File: config.mk
export PLATFORM = asap7
export DESIGN_NAME = equal_bist
export DESIGN_NICKNAME = d
export VERILOG_FILES = /design/src/rtl/equal_bist.sv
export SDC_FILE = /design/constraint.sdc
export NUM_CORES = 1
export LEC_CHECK = 0
export BUFFER_PORTS_ARGS = -buffer_cell BUFx2_ASAP7_75t_R
export CELL_PAD_IN_SITES_DETAIL_PLACEMENT = 0
export CELL_PAD_IN_SITES_GLOBAL_PLACEMENT = 1
export CORE_MARGIN = 1
export CORE_UTILIZATION = 52
export CORNER = BC
export DETAILED_ROUTE_END_ITERATION = 7
export GPL_TIMING_DRIVEN = 0
export PLACE_DENSITY = 0.86
export SLEW_MARGIN = 20
export SYNTH_ARGS = -nofsm -noshare
export SYNTH_HDL_FRONTEND = slang
export SYNTH_SLANG_ARGS = --single-unit
File: constraint.sdc
# times in ps, capacitances in fF
create_clock -name clk -period 720 [get_ports clk]
set_input_delay 36 -clock clk [delete_from_list [all_inputs] [get_ports clk]]
set_output_delay 36 -clock clk [all_outputs]
set_load 1 [all_outputs]
File: src/rtl/equal_bist.sv
// -----------------------------------------------------------------------------
// equal_bist -- built-in self-test sequencer for an external 6-bit equality
// comparator. A 12-bit LFSR generates operand pairs. Each vector is driven,
// allowed to settle, and the comparator's answer is checked against the ideal
// result. Mismatches are counted, and the first failing pair is captured.
//
// Parameters
//   SETTLE  settle cycles between driving operands and sampling (1-15)
//   SEED    nonzero LFSR start value
//
// Ports
//   clk          rising-edge clock
//   rst_n        asynchronous active-low reset
//   start        one-cycle run request, accepted only in IDLE
//   num_vectors  vectors per run, sampled on an accepted start (0 = 256)
//   dut_a/dut_b  operands driven to the comparator under test
//   dut_out      comparator result (1 = equal)
//   busy         high while a run is in progress (not in the done cycle)
//   done         one-cycle pulse at the end of a run
//   pass         last completed run had no errors; held until the next start
//   err_count    mismatches in the current or last run, saturating at 255
//   fail_a/b     operands of the first failing vector (0 if none)
//
// Configuration
//   EQUAL_BIST_FORCE_EQ_EN  when defined, odd-indexed vectors drive
//                           dut_b = dut_a so the "equal" path is exercised.
// -----------------------------------------------------------------------------
module equal_bist #(
   parameter int unsigned SETTLE = 1,
   parameter logic [11:0] SEED   = 12'hACE
) (
   input  logic       clk,
   input  logic       rst_n,
   input  logic       start,
   input  logic [7:0] num_vectors,
   output logic [5:0] dut_a,
   output logic [5:0] dut_b,
   input  logic       dut_out,
   output logic       busy,
   output logic       done,
   output logic       pass,
   output logic [7:0] err_count,
   output logic [5:0] fail_a,
   output logic [5:0] fail_b
);

   typedef enum logic [2:0] {
      IDLE,
      DRIVE,
      SETTLE_W,
      CHECK,
      FINISH
   } state_e;

   localparam logic [3:0] SETTLE_LAST = 4'(SETTLE - 1);

   state_e      state_q, state_d;
   logic [11:0] lfsr_q, lfsr_d;
   logic [5:0]  dut_a_q, dut_a_d, dut_b_q, dut_b_d;
   logic [5:0]  fail_a_q, fail_a_d, fail_b_q, fail_b_d;
   logic [7:0]  err_q, err_d;
   logic        pass_q, pass_d;
   logic [8:0]  n_q, n_d;       // vectors in this run, 1..256
   logic [8:0]  idx_q, idx_d;   // index of the vector being processed
   logic [3:0]  settle_q, settle_d;

   logic        mismatch;
   logic [11:0] lfsr_next;
   logic [5:0]  next_b;

   // Fibonacci LFSR for x^12+x^11+x^10+x^4+1: taps at bits 11,10,9,3,
   // shifting left with the feedback bit entering at bit 0.
   assign lfsr_next = {lfsr_q[10:0], lfsr_q[11] ^ lfsr_q[10] ^ lfsr_q[9] ^ lfsr_q[3]};

   // Comparator answer disagrees with the ideal equality result.
   assign mismatch = dut_out != (dut_a_q == dut_b_q);

`ifdef EQUAL_BIST_FORCE_EQ_EN
   assign next_b = idx_q[0] ? lfsr_q[11:6] : lfsr_q[5:0];
`else
   assign next_b = lfsr_q[5:0];
`endif

   // NOTE: every signal written here gets its default first so that no path
   // leaves one unassigned, which would infer a latch.
   always_comb begin
      state_d  = state_q;
      lfsr_d   = lfsr_q;
      dut_a_d  = dut_a_q;
      dut_b_d  = dut_b_q;
      fail_a_d = fail_a_q;
      fail_b_d = fail_b_q;
      err_d    = err_q;
      pass_d   = pass_q;
      n_d      = n_q;
      idx_d    = idx_q;
      settle_d = settle_q;

      unique case (state_q)
         IDLE: begin
            if (start) begin
               state_d  = DRIVE;
               lfsr_d   = SEED;
               err_d    = 8'd0;
               fail_a_d = 6'd0;
               fail_b_d = 6'd0;
               pass_d   = 1'b0;
               idx_d    = 9'd0;
               n_d      = (num_vectors == 8'd0) ? 9'd256 : {1'b0, num_vectors};
            end
         end
         DRIVE: begin
            dut_a_d  = lfsr_q[11:6];
            dut_b_d  = next_b;
            settle_d = SETTLE_LAST;
            state_d  = SETTLE_W;
         end
         SETTLE_W: begin
            if (settle_q == 4'd0) state_d = CHECK;
            else                  settle_d = settle_q - 4'd1;
         end
         CHECK: begin
            if (mismatch) begin
               if (err_q != 8'd255) err_d = err_q + 8'd1;
               // err_count only reaches zero again on a new start, so this
               // captures the first failing pair only.
               if (err_q == 8'd0) begin
                  fail_a_d = dut_a_q;
                  fail_b_d = dut_b_q;
               end
            end
            lfsr_d = lfsr_next;
            idx_d  = idx_q + 9'd1;
            if (idx_q + 9'd1 == n_q) begin
               state_d = FINISH;
               // Resolved here so pass is already valid in the done cycle,
               // including the final vector's result.
               pass_d  = (err_d == 8'd0);
            end else begin
               state_d = DRIVE;
            end
         end
         FINISH: state_d = IDLE;
         default: state_d = IDLE;
      endcase
   end

   // NOTE: state registers use non-blocking assignments so every register
   // samples its next value from the same pre-edge snapshot.
   always_ff @(posedge clk or negedge rst_n) begin
      if (!rst_n) begin
         state_q  <= IDLE;
         lfsr_q   <= SEED;
         dut_a_q  <= 6'd0;
         dut_b_q  <= 6'd0;
         fail_a_q <= 6'd0;
         fail_b_q <= 6'd0;
         err_q    <= 8'd0;
         pass_q   <= 1'b0;
         n_q      <= 9'd0;
         idx_q    <= 9'd0;
         settle_q <= 4'd0;
      end else begin
         state_q  <= state_d;
         lfsr_q   <= lfsr_d;
         dut_a_q  <= dut_a_d;
         dut_b_q  <= dut_b_d;
         fail_a_q <= fail_a_d;
         fail_b_q <= fail_b_d;
         err_q    <= err_d;
         pass_q   <= pass_d;
         n_q      <= n_d;
         idx_q    <= idx_d;
         settle_q <= settle_d;
      end
   end

   assign busy      = (state_q == DRIVE) || (state_q == SETTLE_W) || (state_q == CHECK);
   assign done      = (state_q == FINISH);
   assign pass      = pass_q;
   assign err_count = err_q;
   assign fail_a    = fail_a_q;
   assign fail_b    = fail_b_q;
   assign dut_a     = dut_a_q;
   assign dut_b     = dut_b_q;

endmodule

File: asap7_excerpts/config.mk
# Excerpt of asap7/config.mk
# A value set with ?= is a default, which the design's own settings replace.
export DONT_USE_CELLS          = *x1p*_ASAP7* *xp*_ASAP7*
export DONT_USE_CELLS          += SDF* ICG*
export PLACE_DENSITY ?= 0.60
export MIN_ROUTING_LAYER       ?= M2
export MIN_CLK_ROUTING_LAYER   ?= M4
export MAX_ROUTING_LAYER       ?= M7
File: asap7_excerpts/tech.lef
# Excerpt of asap7/lef/asap7_tech_1x_201209.lef
LAYER M1
  TYPE ROUTING ;
  DIRECTION VERTICAL ;
  PITCH 0.036 ;
  WIDTH 0.018 ;
END M1
LAYER M2
  TYPE ROUTING ;
  DIRECTION HORIZONTAL ;
  WIDTH 0.018 ;
  PITCH 0.045 0.036 ;
END M2
LAYER M3
  TYPE ROUTING ;
  DIRECTION VERTICAL ;
  PITCH 0.036 ;
  WIDTH 0.018 ;
END M3
LAYER M4
  TYPE ROUTING ;
  DIRECTION HORIZONTAL ;
  PITCH 0.048 ;
  WIDTH 0.024 ;
END M4
LAYER M5
  TYPE ROUTING ;
  DIRECTION VERTICAL ;
  PITCH 0.048 ;
  WIDTH 0.024 ;
END M5
LAYER M6
  TYPE ROUTING ;
  DIRECTION HORIZONTAL ;
  PITCH 0.064 ;
  WIDTH 0.032 ;
END M6
LAYER M7
  TYPE ROUTING ;
  DIRECTION VERTICAL ;
  PITCH 0.064 ;
  WIDTH 0.032 ;
  TYPE ROUTING ;
  DIRECTION VERTICAL ;
END M7
# Excerpt of asap7/lef/asap7sc7p5t_28_R_1x_220121a.lef
SITE asap7sc7p5t
  CLASS CORE ;
  SIZE 0.054 BY 0.270 ;
END asap7sc7p5t
File: asap7_excerpts/setRC.tcl
# Excerpt of asap7/setRC.tcl
# kohm/um and fF/um, for estimates until the routed wires are extracted.
set_layer_rc -layer M2 -resistance 4.62311E-02 -capacitance 1.84542E-01
set_layer_rc -layer M3 -resistance 3.63251E-02 -capacitance 1.53955E-01
set_layer_rc -layer M4 -resistance 2.03083E-02 -capacitance 1.89434E-01
set_layer_rc -layer M5 -resistance 1.93005E-02 -capacitance 1.71593E-01
set_layer_rc -layer M6 -resistance 1.18619E-02 -capacitance 1.76146E-01
set_layer_rc -layer M7 -resistance 1.25311E-02 -capacitance 1.47030E-01
set_wire_rc -signal -resistance 3.23151E-02 -capacitance 1.73323E-01
set_wire_rc -clock -resistance 5.13971E-02 -capacitance 1.44549E-01
File: asap7_excerpts/cells.lib
/* Excerpt of the cell library that the flow read, with its values unchanged. Cells: for some kinds
   of gate, the type with the most instances after synthesis of the first run. It also covers part
   of the worst setup path after layout of the first run. Delay tables are given for some arcs of
   that path, cut to the rows and columns near its slews and loads. Of an arc's conditions, only
   those that set its delay on the path are kept. All files have the units and conditions of the
   first. Other cells, attributes and tables are omitted. */
/* asap7/lib/NLDM/asap7sc7p5t_AO_RVT_FF_nldm_211120.lib.gz */
library (asap7sc7p5t_AO_RVT_FF_nldm_211120) {
  delay_model : table_lookup;
  capacitive_load_unit (1,ff);
  leakage_power_unit : "1pW";
  time_unit : "1ps";
  voltage_unit : "1V";
  nom_temperature : 0;
  nom_voltage : 0.77;
  operating_conditions (PVT_0P77V_0C) {
    process : 1;
    temperature : 0;
    voltage : 0.77;
  }
  lu_table_template (delay_template_7x7_x1) {
    variable_1 : input_net_transition;
    variable_2 : total_output_net_capacitance;
  }
  cell (AO21x1_ASAP7_75t_R) {
    area : 0.08748;
    leakage_power () {
      value : 82.0151;
    }
    pin (Y) {
      direction : output;
      function : "(A1 * A2) + (B)";
    }
    pin (A1) {
      direction : input;
      capacitance : 0.620008;
    }
    pin (A2) {
      direction : input;
      capacitance : 0.634173;
    }
    pin (B) {
      direction : input;
      capacitance : 0.634463;
    }
  }
  cell (AOI22x1_ASAP7_75t_R) {
    area : 0.1458;
    pin (Y) {
      direction : output;
      function : "(!A1 * !B1) + (!A1 * !B2) + (!A2 * !B1) + (!A2 * !B2)";
      timing () {
        related_pin : "B1";
        timing_sense : negative_unate;
        timing_type : combinational;
        when : "(!A1 * A2 * B2)";
        cell_rise (delay_template_7x7_x1) {
          index_1 ("10, 20, 40");
          index_2 ("0.72, 1.44");
          values ( \
            "10.5773, 12.4419", \
            "12.6833, 14.7445", \
            "15.7451, 18.2002" \
          );
        }
      }
    }
    pin (A1) {
      direction : input;
      capacitance : 1.19891;
    }
    pin (A2) {
      direction : input;
      capacitance : 1.33496;
    }
    pin (B1) {
      direction : input;
      capacitance : 1.10319;
    }
    pin (B2) {
      direction : input;
      capacitance : 1.24856;
    }
  }
}
/* asap7/lib/NLDM/asap7sc7p5t_INVBUF_RVT_FF_nldm_220122.lib.gz */
library (asap7sc7p5t_INVBUF_RVT_FF_nldm_211120) {
  lu_table_template (delay_template_7x7_x1) {
    variable_1 : input_net_transition;
    variable_2 : total_output_net_capacitance;
  }
  cell (BUFx3_ASAP7_75t_R) {
    area : 0.08748;
    pin (Y) {
      direction : output;
      function : "A";
      timing () {
        related_pin : "A";
        timing_sense : positive_unate;
        timing_type : combinational;
        cell_fall (delay_template_7x7_x1) {
          index_1 ("10, 20");
          index_2 ("2.88, 5.76, 11.52");
          values ( \
            "15.4008, 18.1104, 22.91", \
            "18.4813, 21.196, 26.0084" \
          );
        }
      }
    }
    pin (A) {
      direction : input;
      capacitance : 0.693513;
    }
  }
  cell (INVx1_ASAP7_75t_R) {
    area : 0.04374;
    leakage_power () {
      value : 32.6162;
    }
    pin (Y) {
      direction : output;
      function : "!A";
    }
    pin (A) {
      direction : input;
      capacitance : 0.683716;
    }
  }
}
/* asap7/lib/NLDM/asap7sc7p5t_OA_RVT_FF_nldm_211120.lib.gz */
library (asap7sc7p5t_OA_RVT_FF_nldm_211120) {
  cell (OA21x2_ASAP7_75t_R) {
    area : 0.10206;
    leakage_power () {
      value : 118.393;
    }
    pin (Y) {
      direction : output;
      function : "(A1 * B) + (A2 * B)";
    }
    pin (A1) {
      direction : input;
      capacitance : 0.618357;
    }
    pin (A2) {
      direction : input;
      capacitance : 0.64849;
    }
    pin (B) {
      direction : input;
      capacitance : 0.636321;
    }
  }
}
/* asap7/lib/NLDM/asap7sc7p5t_SIMPLE_RVT_FF_nldm_211120.lib.gz */
library (asap7sc7p5t_SIMPLE_RVT_FF_nldm_250407) {
  lu_table_template (delay_template_7x7) {
    variable_1 : input_net_transition;
    variable_2 : total_output_net_capacitance;
  }
  cell (AND3x2_ASAP7_75t_R) {
    area : 0.10206;
    pin (Y) {
      direction : output;
      function : "(A * B * C)";
      timing () {
        related_pin : "C";
        timing_sense : positive_unate;
        timing_type : combinational;
        cell_rise (delay_template_7x7) {
          index_1 ("5, 10, 20");
          index_2 ("1.44, 2.88");
          values ( \
            "20.8595, 23.7911", \
            "21.5565, 24.4839", \
            "22.8341, 25.763" \
          );
        }
      }
    }
    pin (A) {
      direction : input;
      capacitance : 0.654126;
    }
    pin (B) {
      direction : input;
      capacitance : 0.612335;
    }
    pin (C) {
      direction : input;
      capacitance : 0.645518;
    }
  }
  cell (NAND2x1_ASAP7_75t_R) {
    area : 0.08748;
    cell_leakage_power : 73.0228;
    leakage_power () {
      value : 73.0228;
    }
    pin (Y) {
      direction : output;
      function : "(!A) + (!B)";
    }
    pin (A) {
      direction : input;
      capacitance : 1.07898;
    }
    pin (B) {
      direction : input;
      capacitance : 1.08055;
    }
  }
  cell (OR5x1_ASAP7_75t_R) {
    area : 0.11664;
    pin (Y) {
      direction : output;
      function : "(A) + (B) + (C) + (D) + (E)";
      timing () {
        related_pin : "E";
        timing_sense : positive_unate;
        timing_type : combinational;
        cell_fall (delay_template_7x7) {
          index_1 ("10, 20, 40");
          index_2 ("1.44, 2.88");
          values ( \
            "35.5111, 40.6736", \
            "36.968, 42.1233", \
            "39.3605, 44.5211" \
          );
        }
      }
    }
    pin (A) {
      direction : input;
      capacitance : 0.56734;
    }
    pin (B) {
      direction : input;
      capacitance : 0.522478;
    }
    pin (C) {
      direction : input;
      capacitance : 0.520474;
    }
    pin (D) {
      direction : input;
      capacitance : 0.52088;
    }
    pin (E) {
      direction : input;
      capacitance : 0.561649;
    }
  }
}
/* asap7/lib/NLDM/asap7sc7p5t_SEQ_RVT_FF_nldm_220123.lib */
library (asap7sc7p5t_SEQ_RVT_FF_nldm_220123) {
  cell (DFFASRHQNx1_ASAP7_75t_R) {
    area : 0.37908;
    leakage_power () {
      value : 190.671;
    }
    pin (QN) {
      direction : output;
      function : "IQN";
    }
    pin (CLK) {
      direction : input;
      capacitance : 0.503152;
    }
    pin (D) {
      direction : input;
      capacitance : 0.623429;
    }
    pin (RESETN) {
      direction : input;
      capacitance : 0.802909;
    }
    pin (SETN) {
      direction : input;
      capacitance : 1.16446;
    }
    ff (IQN,IQNN) {
      clear : "!SETN";
      clocked_on : "CLK";
      next_state : "!D";
      preset : "!RESETN";
    }
  }
}
Word level (Yosys, flattened, before mapping)
Index checks and enable logic that the tools add are counted.
{"block": "word_totals", "regBits": 70, "latchBits": 0, "ram_bits": 0, "rom_bits": 0, "inputBits": 12, "wordCells": 72, "n_memories": 0}
{"block": "classes", "add_sub_neg": 3, "multipliers": 0, "n_div": 0, "n_lt_le_gt_ge": 0, "n_eq_ne": 14, "shifts": 0, "mux": 26, "n_bitwise": 3, "n_reduce_logical": 15}
{"cell": "$mux 8", "n": 4}
{"cell": "$mux 6", "n": 5}
{"cell": "$logic_not 8->1", "n": 3}
{"cell": "$pmux 12 s2", "n": 1}
{"cell": "$pmux 6 s2", "n": 2}
{"cell": "$mux 9", "n": 2}
{"cell": "$pmux 9 s2", "n": 1}
{"cell": "$pmux 8 s2", "n": 1}
{"cell": "$mux 12", "n": 1}
{"cell": "$ne 2x2->1 const B", "n": 6}
{"cell": "$pmux 3 s4", "n": 1}
{"cell": "$add 9x1->9 const B", "n": 1}
{"cell": "$eq 9x9->1", "n": 1}
{"cell": "$mux 3", "n": 3}
{"cell": "$add 8x1->8 const B", "n": 1}
{"cell": "$ne 8x8->1 const B", "n": 1}
{"cell": "$pmux 4 s2", "n": 1}
{"cell": "$reduce_and 2->1", "n": 4}
{"cell": "$eq 3x2->1 const B", "n": 2}
{"cell": "$eq 6x6->1", "n": 1}
{"cell": "$logic_not 4->1", "n": 1}
{"cell": "$mux 4", "n": 1}
{"cell": "$reduce_and 4->1", "n": 1}
{"cell": "$reduce_bool 2->1", "n": 2}
{"cell": "other kinds (10)", "n": 14}

Depth between registers and ports, before layout
Gate-level depths: netlist of the first run.
{"block": "depth", "ltp_word": 7, "depth_mapped": 9, "ltp_nobuf": 7}

Worst setup path before layout of the first run
No wires, ideal clock.
{"block": "synth_timing", "path_kind": "reg-to-reg", "start": "reg idx_q[1]", "end": "reg state_q[0]", "setup_ps": 14.8, "arrival_ps": 220.7, "t_required_ps": 705.2, "path_slack_ps": 484.6, "stages_incl_launch_ff": 9, "path_cell_list": "DFFASRHQNx1 OR4x1 BUFx3 OR5x1 XNOR2x1 AND2x2 AO31x2 AOI22x1 AND3x2"}
{"block": "synth_via", "elab_chain_len": 4}
{"element": "start, declared", "line": "64", "rtl": "logic [8:0] idx_q, idx_d;"}
{"element": "start signal, assigned", "line": "173", "rtl": "idx_q <= idx_d;"}
{"element": "$add 9x1->9", "line": "134", "rtl": "if (idx_q + 9'd1 == n_q) begin"}
{"element": "$eq 9x9->1", "line": "134"}
{"element": "$mux 3", "line": "134"}
{"element": "$pmux 3 s4", "line": "99", "rtl": "unique case (state_q)"}
{"element": "end signal, assigned", "line": "164", "rtl": "state_q <= state_d;"}
{"element": "end, declared", "line": "57", "rtl": "state_e state_q, state_d;"}
Every way passes these cells.
A chain may end at the register's enable or synchronous reset.

Worst setup path in the final report of the first run
Same ends and word-level chain as after synthesis.

Cells and area after synthesis of the first run, for the excerpt's cell types
{"cell_type": "DFFASRHQNx1", "n": 70, "total_area_um2": 26.536}
{"cell_type": "INVx1", "n": 51, "total_area_um2": 2.231}
{"cell_type": "AO21x1", "n": 35, "total_area_um2": 3.062}
{"cell_type": "OA21x2", "n": 24, "total_area_um2": 2.449}
{"cell_type": "NAND2x1", "n": 20, "total_area_um2": 1.750}
{"cell_type": "AOI22x1", "n": 8, "total_area_um2": 1.166}
{"cell_type": "BUFx3", "n": 3, "total_area_um2": 0.262}
{"cell_type": "OR5x1", "n": 2, "total_area_um2": 0.233}
{"cell_type": "AND3x2", "n": 1, "total_area_um2": 0.102}
{"cell_type": "other types (26)", "n": 161, "total_area_um2": 17.890}
{"cell_type": "all cells", "n": 375, "total_area_um2": 55.681}

Slew, load and delay along the final worst setup path of the first run
Loads are pin plus wire capacitance. Wire resistance can move a delay away from a plain table lookup.
{"block": "layout_launch", "path_kind": "reg-to-reg", "launch_clk_at_ps": 47.3}
{"cell_type": "DFFASRHQNx1", "arc": "CLK to QN", "edge_in_out": "rise to fall", "input_wire_delay_ps": 0.0, "input_transition_ps": 27.8, "load_cap_fF": 5.52, "cell_delay_ps": 60.9, "t_out_ps": 108.2}
{"cell_type": "OR4x1", "arc": "B to Y", "edge_in_out": "fall to fall", "input_wire_delay_ps": 1.1, "input_transition_ps": 41.4, "load_cap_fF": 1.05, "cell_delay_ps": 32.2, "t_out_ps": 141.5}
{"cell_type": "BUFx3", "arc": "A to Y", "edge_in_out": "fall to fall", "input_wire_delay_ps": 0.1, "input_transition_ps": 12.2, "load_cap_fF": 7.10, "cell_delay_ps": 19.6, "t_out_ps": 161.2}
{"cell_type": "OR5x1", "arc": "E to Y", "edge_in_out": "fall to fall", "input_wire_delay_ps": 0.7, "input_transition_ps": 15.9, "load_cap_fF": 2.80, "cell_delay_ps": 41.1, "t_out_ps": 203.1}
{"cell_type": "XNOR2x1", "arc": "A to Y", "edge_in_out": "fall to fall", "input_wire_delay_ps": 0.2, "input_transition_ps": 23.0, "load_cap_fF": 0.78, "cell_delay_ps": 17.9, "t_out_ps": 221.2}
{"cell_type": "AND2x2", "arc": "B to Y", "edge_in_out": "fall to fall", "input_wire_delay_ps": 0.1, "input_transition_ps": 9.6, "load_cap_fF": 2.42, "cell_delay_ps": 16.8, "t_out_ps": 238.0}
{"cell_type": "AO31x2", "arc": "A3 to Y", "edge_in_out": "fall to fall", "input_wire_delay_ps": 0.5, "input_transition_ps": 10.1, "load_cap_fF": 3.32, "cell_delay_ps": 18.7, "t_out_ps": 257.2}
{"cell_type": "AOI22x1", "arc": "B1 to Y", "edge_in_out": "fall to rise", "input_wire_delay_ps": 0.6, "input_transition_ps": 12.3, "load_cap_fF": 0.90, "cell_delay_ps": 11.5, "t_out_ps": 269.3}
{"cell_type": "AND3x2", "arc": "C to Y", "edge_in_out": "rise to rise", "input_wire_delay_ps": 0.1, "input_transition_ps": 15.3, "load_cap_fF": 0.74, "cell_delay_ps": 20.8, "t_out_ps": 290.2}
{"block": "layout_capture", "arrival_ps": 290.3, "t_required_ps": 757.4, "path_slack_ps": 467.1}

==> metrics.cfg, run 1 <==
[min_path]
hp-class = primary input to async pin

[setup_path]
cpPeakStageDelay_ps = 61
path_max_fanout = 9
reg2reg_from = idx_q[1]
crit_type = flip-flop to flip-flop
worstPathCellList = OR4x1 -> BUFx3 -> OR5x1 -> XNOR2x1 -> AND2x2 -> AO31x2 -> AOI22x1 -> AND3x2
cp_data_arrival_time_ps = 290
critPathRequiredTime_ps = 757
crit_start = idx_q[1]
critPathLaunchType = flip-flop
crit_path_top_delay_cell = DFFASRHQNx1
worstSetupEndpointType = flip-flop

[yosys]
synth.avg_cell_area_sq_um = 0.1485
yosysWarnings = 1
synth_cell_types = 35
synthArstFlopShare_pct = 100.0
synth_cells = 375
synth_flop_cell = DFFASRHQNx1
syn_area_sq_um = 55.68
ys_ff_latch = 70
ys_seq_area_share_pct = 47.66

[clock_network]
clockBufferDepth = 2
clock_sinks = 70
root_buffer = BUFx2
cts_inserted_buffers = 9
htreeDepth = 3
clk_pin_slew_worst_paths_ps = 28
clock_latency_ps = 47
cts_tree = done

[global_routing]
grt_first_pass_wirelength_um = 1679
grt_usage_pct = 8.535
grt_max_degree = 71
grt_pass1_vias = 3548
overflow = 0

[placed_design]
dpl_cell_area_sq_um = 64.27
post-dp-hpwl_um = 746.9
portBuffers = 46
finalWeightedCongestion = 0.5308
place_ws_ps = 472.6
place_inst = 566

[power]
seq_power_share_pct = 35.1
swShare_pct = 41.28
p_leak_nw = 32.53
p_switching_uw = 301.4
power_frac_comb_pct = 52.3
ir_worst_vdd_v = 0.003192
power_density_mw_per_mm2 = 10930
power.total_uw = 730.2
power_frac_clock_pct = 12.6
internal-power_uw = 428.7

[timing]
finalMaxSlewViolations = 0
timing.slew.headroom_pct = 76.04
layout_setup_ws_ps = 467.1
fin_hold_ws_ps = 5.525
grt_setup_unrepaired = false
fmax_mhz = 3955
final-hold-violation-count = 0
final.period_utilization_pct = 35.12
fin_tns_setup_ps = 0
worstMarginPinSlew_ps = 76.67
finalSetupViolCount = 0
clock_skew_ps = 3.939
fin_crit_ps = 252.9

[cells_and_area]
final_area_sq_um = 66.79
drive_gt1_share_pct = 30.74
antenna_cells = 0
fillers = 592
fin_cells = 590
fin_util_pct = 63.12
final_cell_mix = 79 x BUFx2, 70 x DFFASRHQNx1, 70 x TIEHIx1, 51 x INVx1, 35 x AO21x1
final_common_cell = BUFx2
fin_nets = 522
area_growth_syn_to_layout_pct = 19.95

[status]
status = completed

[die]
rows = 38
core-area_sq_um = 105.8
initial_utilization_pct = 52.62
die_area_sq_um = 152.4
io_pins = 47
die_w_um = 12.35
dieHeight_um = 12.35

[routing]
drtPass1Iterations = 4
viasPerCell = 6.461
num_vias = 3812
drc = 0
wirelength_um = 1015
drtIter0Drc = 102
ant_nets = 0
drt-wirelength-per-cell_um = 1.720

[job]
drv_cap = 0

registers in the layout, indices dropped and copies added (netlist names):
| register | flops |
|---|---|
| state_q | 3 |
| pass | 1 |
| err_count | 8 |
| settle_q | 4 |
| dut_a | 6 |
| fail_b | 6 |
| n_q | 9 |
| fail_a | 6 |
| lfsr_q | 12 |
| idx_q | 9 |
| dut_b | 6 |
kinds of logic (layout without fill, tap and decap cells):
kind of cell,Yosys count,count (layout),share of synthesized area [%]
and+or+nand+nor,98,98,16.44
AOI/OAI and AO/OA,111,111,22.18
DFF,70,70,47.66
buffers and inverters,73,143,7.227
other,1,70,0.07855
xor gates and xnor gates,22,22,6.415
synth_stat cells, types with 3 or more instances:
library cell / count / share of area [%]
XNOR2x1: 3 / 0.94
INVx1: 51 / 4.0
AND4x1: 5 / 0.92
AO22x1: 3 / 0.71
XOR2x2: 3 / 0.86
OA21x2: 24 / 4.4
AOI22x1: 8 / 2.1
OR3x1: 20 / 3.1
BUFx3: 3 / 0.47
NOR2x1: 12 / 1.9
AO21x1: 35 / 5.5
OR4x1: 8 / 1.5
AND2x2: 12 / 1.9
AOI21x1: 5 / 1.0
XNOR2x2: 16 / 4.6
BUFx2: 17 / 2.2
OR2x2: 3 / 0.47
OAI21x1: 21 / 4.4
OAI22x1: 8 / 2.1
DFFASRHQNx1: 70 / 48
AND3x1: 9 / 1.4
NAND2x1: 20 / 3.1
layout make-up:
type                       instances  area (sq um)  share of cell area, %
clock buffer                      11         1.064                  1.594
sequential                        70         26.54                  39.73
timing repair buffer              55         4.447                  6.658
tie                               70         3.062                  4.584
multi-input combinational        231         25.08                  37.55
inverter                          51         2.231                  3.340
tap                               76         2.216                  3.318
buffer                            22         1.793                  2.685
clock inverter                     4        0.3645                 0.5457
worst max-delay path: cells and delay by family (launching register included):
family	cells	cell delay (ps)
flops	1	61
compound gates	2	30
buf+inv	1	20
simple gates	4	111
xor+xnor	1	18
power groups by stage:
stage	sequential [mW]	combinational, mW	clock (mW)
finish	0.256	0.382	0.0920
global route	0.260	0.400	0.0973
CTS	0.257	0.382	0.0924
detailed placement	0.261	0.381	0
global placement	0.260	0.377	0
floorplan	0.252	0.321	0
repair_timing:
item	CTS	global route
gates resized for setup	0	0
setup buffers	0	0
endpoints found under the hold margin	6	16
hold buffers	6	1
final timing paths:
path / to / slack [ps] / cells after the start
worst max-delay path: state_q[0] / 467 / 8
worst min-delay path: err_count[5] / 6 / 2
worst max register to register: state_q[0] / 467 / 8
worst min register to register: fail_b[2] / 38 / 1
max in group asynchronous: lfsr_q[2] / 642 / 3
min in group clk: n_q[4] / 11 / 3
layer usage:
metal	routed length, um	vias up	GRT usage, %
M7	0	-	0
M6	0	0	0
M5	35	0	3.257
M4	75	36	1.958
M3	494	184	16.46
M2	410	2129	20.45
M1	-	1463	-
No activity file was read; power rests on OpenSTA's default activity.
==> inputs of run 2 (changes only) <==
--- a/config.mk
+++ b/config.mk
@@ -9,11 +9,11 @@
 export CELL_PAD_IN_SITES_DETAIL_PLACEMENT = 0
 export CELL_PAD_IN_SITES_GLOBAL_PLACEMENT = 1
 export CORE_MARGIN = 1
-export CORE_UTILIZATION = 52
+export CORE_UTILIZATION = 48
 export CORNER = BC
 export DETAILED_ROUTE_END_ITERATION = 7
 export GPL_TIMING_DRIVEN = 0
-export PLACE_DENSITY = 0.86
+export PLACE_DENSITY = 0.81
 export SLEW_MARGIN = 20
 export SYNTH_ARGS = -nofsm -noshare
 export SYNTH_HDL_FRONTEND = slang
==> constraint.sdc (replaced) <==
# times in ps, capacitances in fF
create_clock -name clk -period 255 [get_ports clk]
set_input_delay 12.75 -clock clk [delete_from_list [all_inputs] [get_ports clk]]
set_output_delay 12.75 -clock clk [all_outputs]
set_load 1 [all_outputs]
==> metrics.cfg, run 2 (same netlist as run 1, synthesis figures left out) <==
[timing]
timing.slew.headroom_pct = 26.04
finalSetupViolCount = 0
final-hold-violation-count = 0
clock_skew_ps = 3.458
grt_setup_unrepaired = false
fin_crit_ps = 248.7
finalMaxSlewViolations = 0
worstMarginPinSlew_ps = 236.7
fin_tns_setup_ps = 0
fmax_mhz = 4020
final.period_utilization_pct = 97.54

[die]
dieHeight_um = 12.77
initial_utilization_pct = 49.46
io_pins = 47
rows = 39
die_w_um = 12.77
core-area_sq_um = 112.6
die_area_sq_um = 163.1

[clock_network]
clk_pin_slew_worst_paths_ps = 18
cts_inserted_buffers = 9
clock_sinks = 70
clock_latency_ps = 48
cts_tree = done
root_buffer = BUFx4
clockBufferDepth = 2
htreeDepth = 3
post_cts_resize_count = 0

[setup_path]
worstPathCellList = OR4x1 -> BUFx3 -> OR5x1 -> XNOR2x1 -> AND2x2 -> AO31x2 -> AOI22x1 -> AND3x2
worstSetupEndpointType = flip-flop
cp_data_arrival_time_ps = 284
critPathLaunchType = flip-flop
critPathRequiredTime_ps = 291
cpPeakStageDelay_ps = 56
crit_path_top_delay_cell = DFFASRHQNx1
r2r_cells = 8
path_max_fanout = 9
crit_type = flip-flop to flip-flop

[cells_and_area]
fillers = 622
fin_util_pct = 60.11
final_cell_mix = 80 x BUFx2, 70 x DFFASRHQNx1, 70 x TIEHIx1, 51 x INVx1, 35 x AO21x1
regArea_sq_um = 26.54
regMostFlops = lfsr_q
drive_gt1_share_pct = 32.19
antenna_cells = 0
reg_top3 = lfsr_q: 12 flops, idx_q: 9 flops, n_q: 9 flops
largest_reg_flops = 12
fin_nets = 532
area_growth_syn_to_layout_pct = 21.55
multiInputGateArea_sq_um = 25.08
final_common_cell = BUFx2

[routing]
drc = 0
wirelength_um = 1038
m4_length_um = 80
drtPass1Iterations = 4
drt-wirelength-per-cell_um = 1.721
viasPerCell = 6.405
num_vias = 3862
ant_nets = 0
drtIter0Drc = 100
wl_m2_um = 427
dr_wl_m3_um = 499

[global_routing]
overflow = 0
grt_usage_pct = 8.101
grt_pass1_vias = 3662
grt_first_pass_wirelength_um = 1710
grt_max_degree = 71

[placed_design]
portBuffers = 46
finalWeightedCongestion = 0.5370
post-dp-hpwl_um = 745.8

[power]
p_leak_nw = 33.14
power_density_mw_per_mm2 = 31640
ir_worst_vdd_v = 0.01106

[min_path]
hp-class = primary input to flip-flop
min_path_cells = 4

[job]
drv_cap = 0

[status]
status = completed

-- run 2: cell count changes in the layout (fill, tap and decap cells not counted), sizes merged --
cell  previous run  this run
BUF             88       100
INV             55        54
-- run 2: power breakdown --
group	total (mW)	switching, mW	internal, mW
Combinational	1.09	0.534	0.557
Clock	0.326	0.158	0.168
Sequential	0.724	0.164	0.560
-- run 2: worst paths after layout --
kind,from,to,slack [ps]
max,idx_q[2],state_q[0],6
min,num_vectors[4],n_q[4],2
max reg2reg,idx_q[2],state_q[0],6
min reg2reg,fail_b[2],fail_b[2],38
max in group asynchronous,rst_n,lfsr_q[6],160
min in group asynchronous,rst_n,dut_a[4],15
-- run 2: layout make-up --
type	instances	area share (%)
tap	78	3.361
tie	70	4.524
clock buffer	13	2.413
sequential	70	39.21
buffer	22	2.650
clock inverter	3	0.4308
inverter	51	3.296
multi-input combinational	231	37.05
timing repair buffer	65	7.066
-- run 2: repair_timing --
action / in CTS / in global routing
hold endpoints to repair: 10 / 1
setup buffers: 0 / 3
endpoints found under the setup margin: 0 / 2
hold buffers: 15 / 1
-- run 2: per-stage QoR --
step / power, mW / std cells / setup slack (ps) / hold slack (ps) / area (sq um)
floorplan: 1.618 / 444 / 19.56 / -13.04 / 58.70
global placement: 1.803 / 568 / 8.022 / 28.51 / 64.33
detailed placement: 1.813 / 568 / 8.273 / 28.64 / 64.33
CTS: 2.139 / 599 / 3.866 / 0.2412 / 67.35
global route: 2.222 / 603 / 0.8056 / 0.1491 / 67.68
finish: 2.141 / 603 / 6.273 / 1.978 / 67.68
-- run 2: layer usage --
layer / global-route usage (%) / part of all wire [%]
M7: 0 / 0
M6: 0 / 0
M5: 3.060 / 3.1
M4: 1.773 / 7.7
M3: 15.97 / 48
M2: 19.07 / 41
-- run 2: worst max-delay path: cells and delay by family (launching register included) --
| kind | cells | cell delay (ps) |
|---|---|---|
| AO/OA/AOI/OAI | 2 | 31 |
| AND/OR/NAND/NOR | 4 | 111 |
| XOR/XNOR | 1 | 18 |
| buffers and inverters | 1 | 20 |
| flip-flops | 1 | 56 |
==> inputs of run 3 (changes only) <==
--- a/config.mk
+++ b/config.mk
@@ -6,14 +6,13 @@
 export NUM_CORES = 1
 export LEC_CHECK = 0
 export BUFFER_PORTS_ARGS = -buffer_cell BUFx2_ASAP7_75t_R
-export CELL_PAD_IN_SITES_DETAIL_PLACEMENT = 0
-export CELL_PAD_IN_SITES_GLOBAL_PLACEMENT = 1
 export CORE_MARGIN = 1
-export CORE_UTILIZATION = 48
+export CORE_UTILIZATION = 60
 export CORNER = BC
+export CTS_BUF_LIST = BUFx8_ASAP7_75t_R
 export DETAILED_ROUTE_END_ITERATION = 7
 export GPL_TIMING_DRIVEN = 0
-export PLACE_DENSITY = 0.81
+export PLACE_DENSITY = 0.82
 export SLEW_MARGIN = 20
 export SYNTH_ARGS = -nofsm -noshare
 export SYNTH_HDL_FRONTEND = slang
==> constraint.sdc (replaced) <==
# times in ps, capacitances in fF
create_clock -name clk -period 310 [get_ports clk]
set_input_delay 15.5 -clock clk [delete_from_list [all_inputs] [get_ports clk]]
set_output_delay 15.5 -clock clk [all_outputs]
set_load 1 [all_outputs]
==> metrics.cfg, run 3 (same netlist as run 1, synthesis figures left out) <==
[routing]
drtPass1Iterations = 3
drtIter0Drc = 102
viasPerCell = 6.642
drc = 0
num_vias = 3932
ant_nets = 0
drt-wirelength-per-cell_um = 1.764
wirelength_um = 1044

[power]
swShare_pct = 40.40
p_leak_nw = 33.64
p_switching_uw = 718.6
internal-power_mw = 1.060
seq_power_share_pct = 33.7
power_frac_clock_pct = 16.0
power_frac_comb_pct = 50.2
ir_worst_vdd_v = 0.007813
power_density_mw_per_mm2 = 26190

[timing]
fin_hold_ws_ps = 1.089
final-hold-violation-count = 0
finalSetupViolCount = 0
clock_skew_ps = 3.078
fmax_mhz = 3961
fin_crit_ps = 252.4
finalMaxSlewViolations = 0
worstMarginPinSlew_ps = 53.17
timing.slew.headroom_pct = 83.38
fin_tns_setup_ps = 0
final.period_utilization_pct = 81.43
grt_setup_unrepaired = false

[setup_path]
path_max_fanout = 9
r2r_slack_ps = 58
cp_data_arrival_time_ps = 278
worstSetupEndpointType = flip-flop
crit_type = flip-flop to flip-flop
critPathLaunchType = flip-flop
r2r-end = state_q[0]
critPathRequiredTime_ps = 336
reg2reg_from = idx_q[1]
r2r_cells = 8

[clock_network]
root_buffer = BUFx8
post_cts_resize_count = 0
clock_latency_ps = 41
clock_sinks = 70
cts_inserted_buffers = 9
clk_pin_slew_worst_paths_ps = 12
clockBufferDepth = 2
htreeDepth = 3
cts_tree = done

[cells_and_area]
final_common_cell = BUFx2
regMostFlops = lfsr_q
antenna_cells = 0
reg_top3 = lfsr_q: 12 flops, idx_q: 9 flops, n_q: 9 flops
fin_nets = 529
largest_reg_flops = 12
drive_gt1_share_pct = 31.80
final_cell_mix = 77 x BUFx2, 70 x DFFASRHQNx1, 70 x TIEHIx1, 51 x INVx1, 35 x AO21x1
area_growth_syn_to_layout_pct = 21.97

[placed_design]
finalWeightedCongestion = 0.5545
post-dp-hpwl_um = 756
portBuffers = 46

[min_path]
hold_end = n_q[2]
hp-start = num_vectors[2]
hp-class = primary input to flip-flop
min_path_cells = 3

[global_routing]
grt_pass1_vias = 3602
grt_max_degree = 71
grt_first_pass_wirelength_um = 1691
overflow = 0
grt_usage_pct = 9.624

[die]
rows = 35
core-area_sq_um = 90.32
dieHeight_um = 11.63
initial_utilization_pct = 61.65
io_pins = 47
die_area_sq_um = 135.3
die_w_um = 11.63

[status]
status = completed

[job]
drv_cap = 0

-- run 3: cell types whose count changed in the layout (fill, tap and decap cells not counted) --
cell / change
INVx2: +2
BUFx4: -9
INVx5: +1
BUFx16f: +2
INVx3: +1
BUFx2: -3
BUFx12: -2
BUFx3: -3
BUFx8: +8
-- run 3: final cells by class --
cell class / instances / area [sq um]
Timing Repair Buffer: 62 / 5.016
Fill cell: 457 / 22.41
Multi-Input combinational cell: 231 / 25.08
Clock inverter: 7 / 0.5832
Tap cell: 70 / 2.041
Sequential cell: 70 / 26.54
Tie cell: 70 / 3.062
Buffer: 22 / 1.793
Clock buffer: 9 / 1.575
Inverter: 51 / 2.231
-- run 3: critical path, cell delays in order (launching register included) --
cell	delay, ps
DFFASRHQNx1	57
OR4x1	32
BUFx3	19
OR5x1	41
XNOR2x1	18
AND2x2	17
AO31x2	19
AOI22x1	11
AND3x2	21
-- run 3: worst max-delay path by stage --
| stage | from | end | slack (ps) | cells past startpoint |
|---|---|---|---|---|
| after CTS | idx_q[1] | state_q[0] | 59 | 8 |
| after global placement | idx_q[1] | state_q[0] | 64 | 8 |
| after detailed placement | idx_q[1] | state_q[0] | 64 | 8 |
| after floorplan | idx_q[1] | state_q[0] | 75 | 8 |
| final | idx_q[1] | state_q[0] | 58 | 8 |
| after global routing | idx_q[1] | state_q[0] | 52 | 8 |
-- run 3: power by group through the flow --
stage	registers, mW	logic (mW)	clock network, mW
finish	0.600	0.894	0.285
global route	0.609	0.930	0.297
CTS	0.600	0.888	0.286
detailed placement	0.606	0.883	0
global placement	0.603	0.872	0
floorplan	0.586	0.745	0
-- run 3: metal layers --
metal	share of wire (%)	routed length (um)	GRT usage (%)
M2	37	384	22.34
M3	51	534	19.51
M4	9.2	96	2.719
M5	2.7	28	2.663
M6	0	0	0
M7	0	0	0
-- run 3: timing repair --
action / 4_1_cts / 5_1_grt
hold buffers: 8 / 6
hold endpoints to repair: 6 / 10
setup buffers: 0 / 0
-- run 3: through the flow --
step | util (%) | instances | worst slack (ps) | power, mW | instance area, sq um
floorplan | - | 444 | 74.56 | 1.331 | 58.70
global placement | 70.96 | 560 | 64.41 | 1.475 | 64.09
detailed placement | 70.96 | 560 | 63.80 | 1.490 | 64.09
CTS | 74.00 | 584 | 58.79 | 1.774 | 66.83
global route | 75.19 | 592 | 51.77 | 1.836 | 67.91
finish | 75.19 | 592 | 57.56 | 1.779 | 67.91
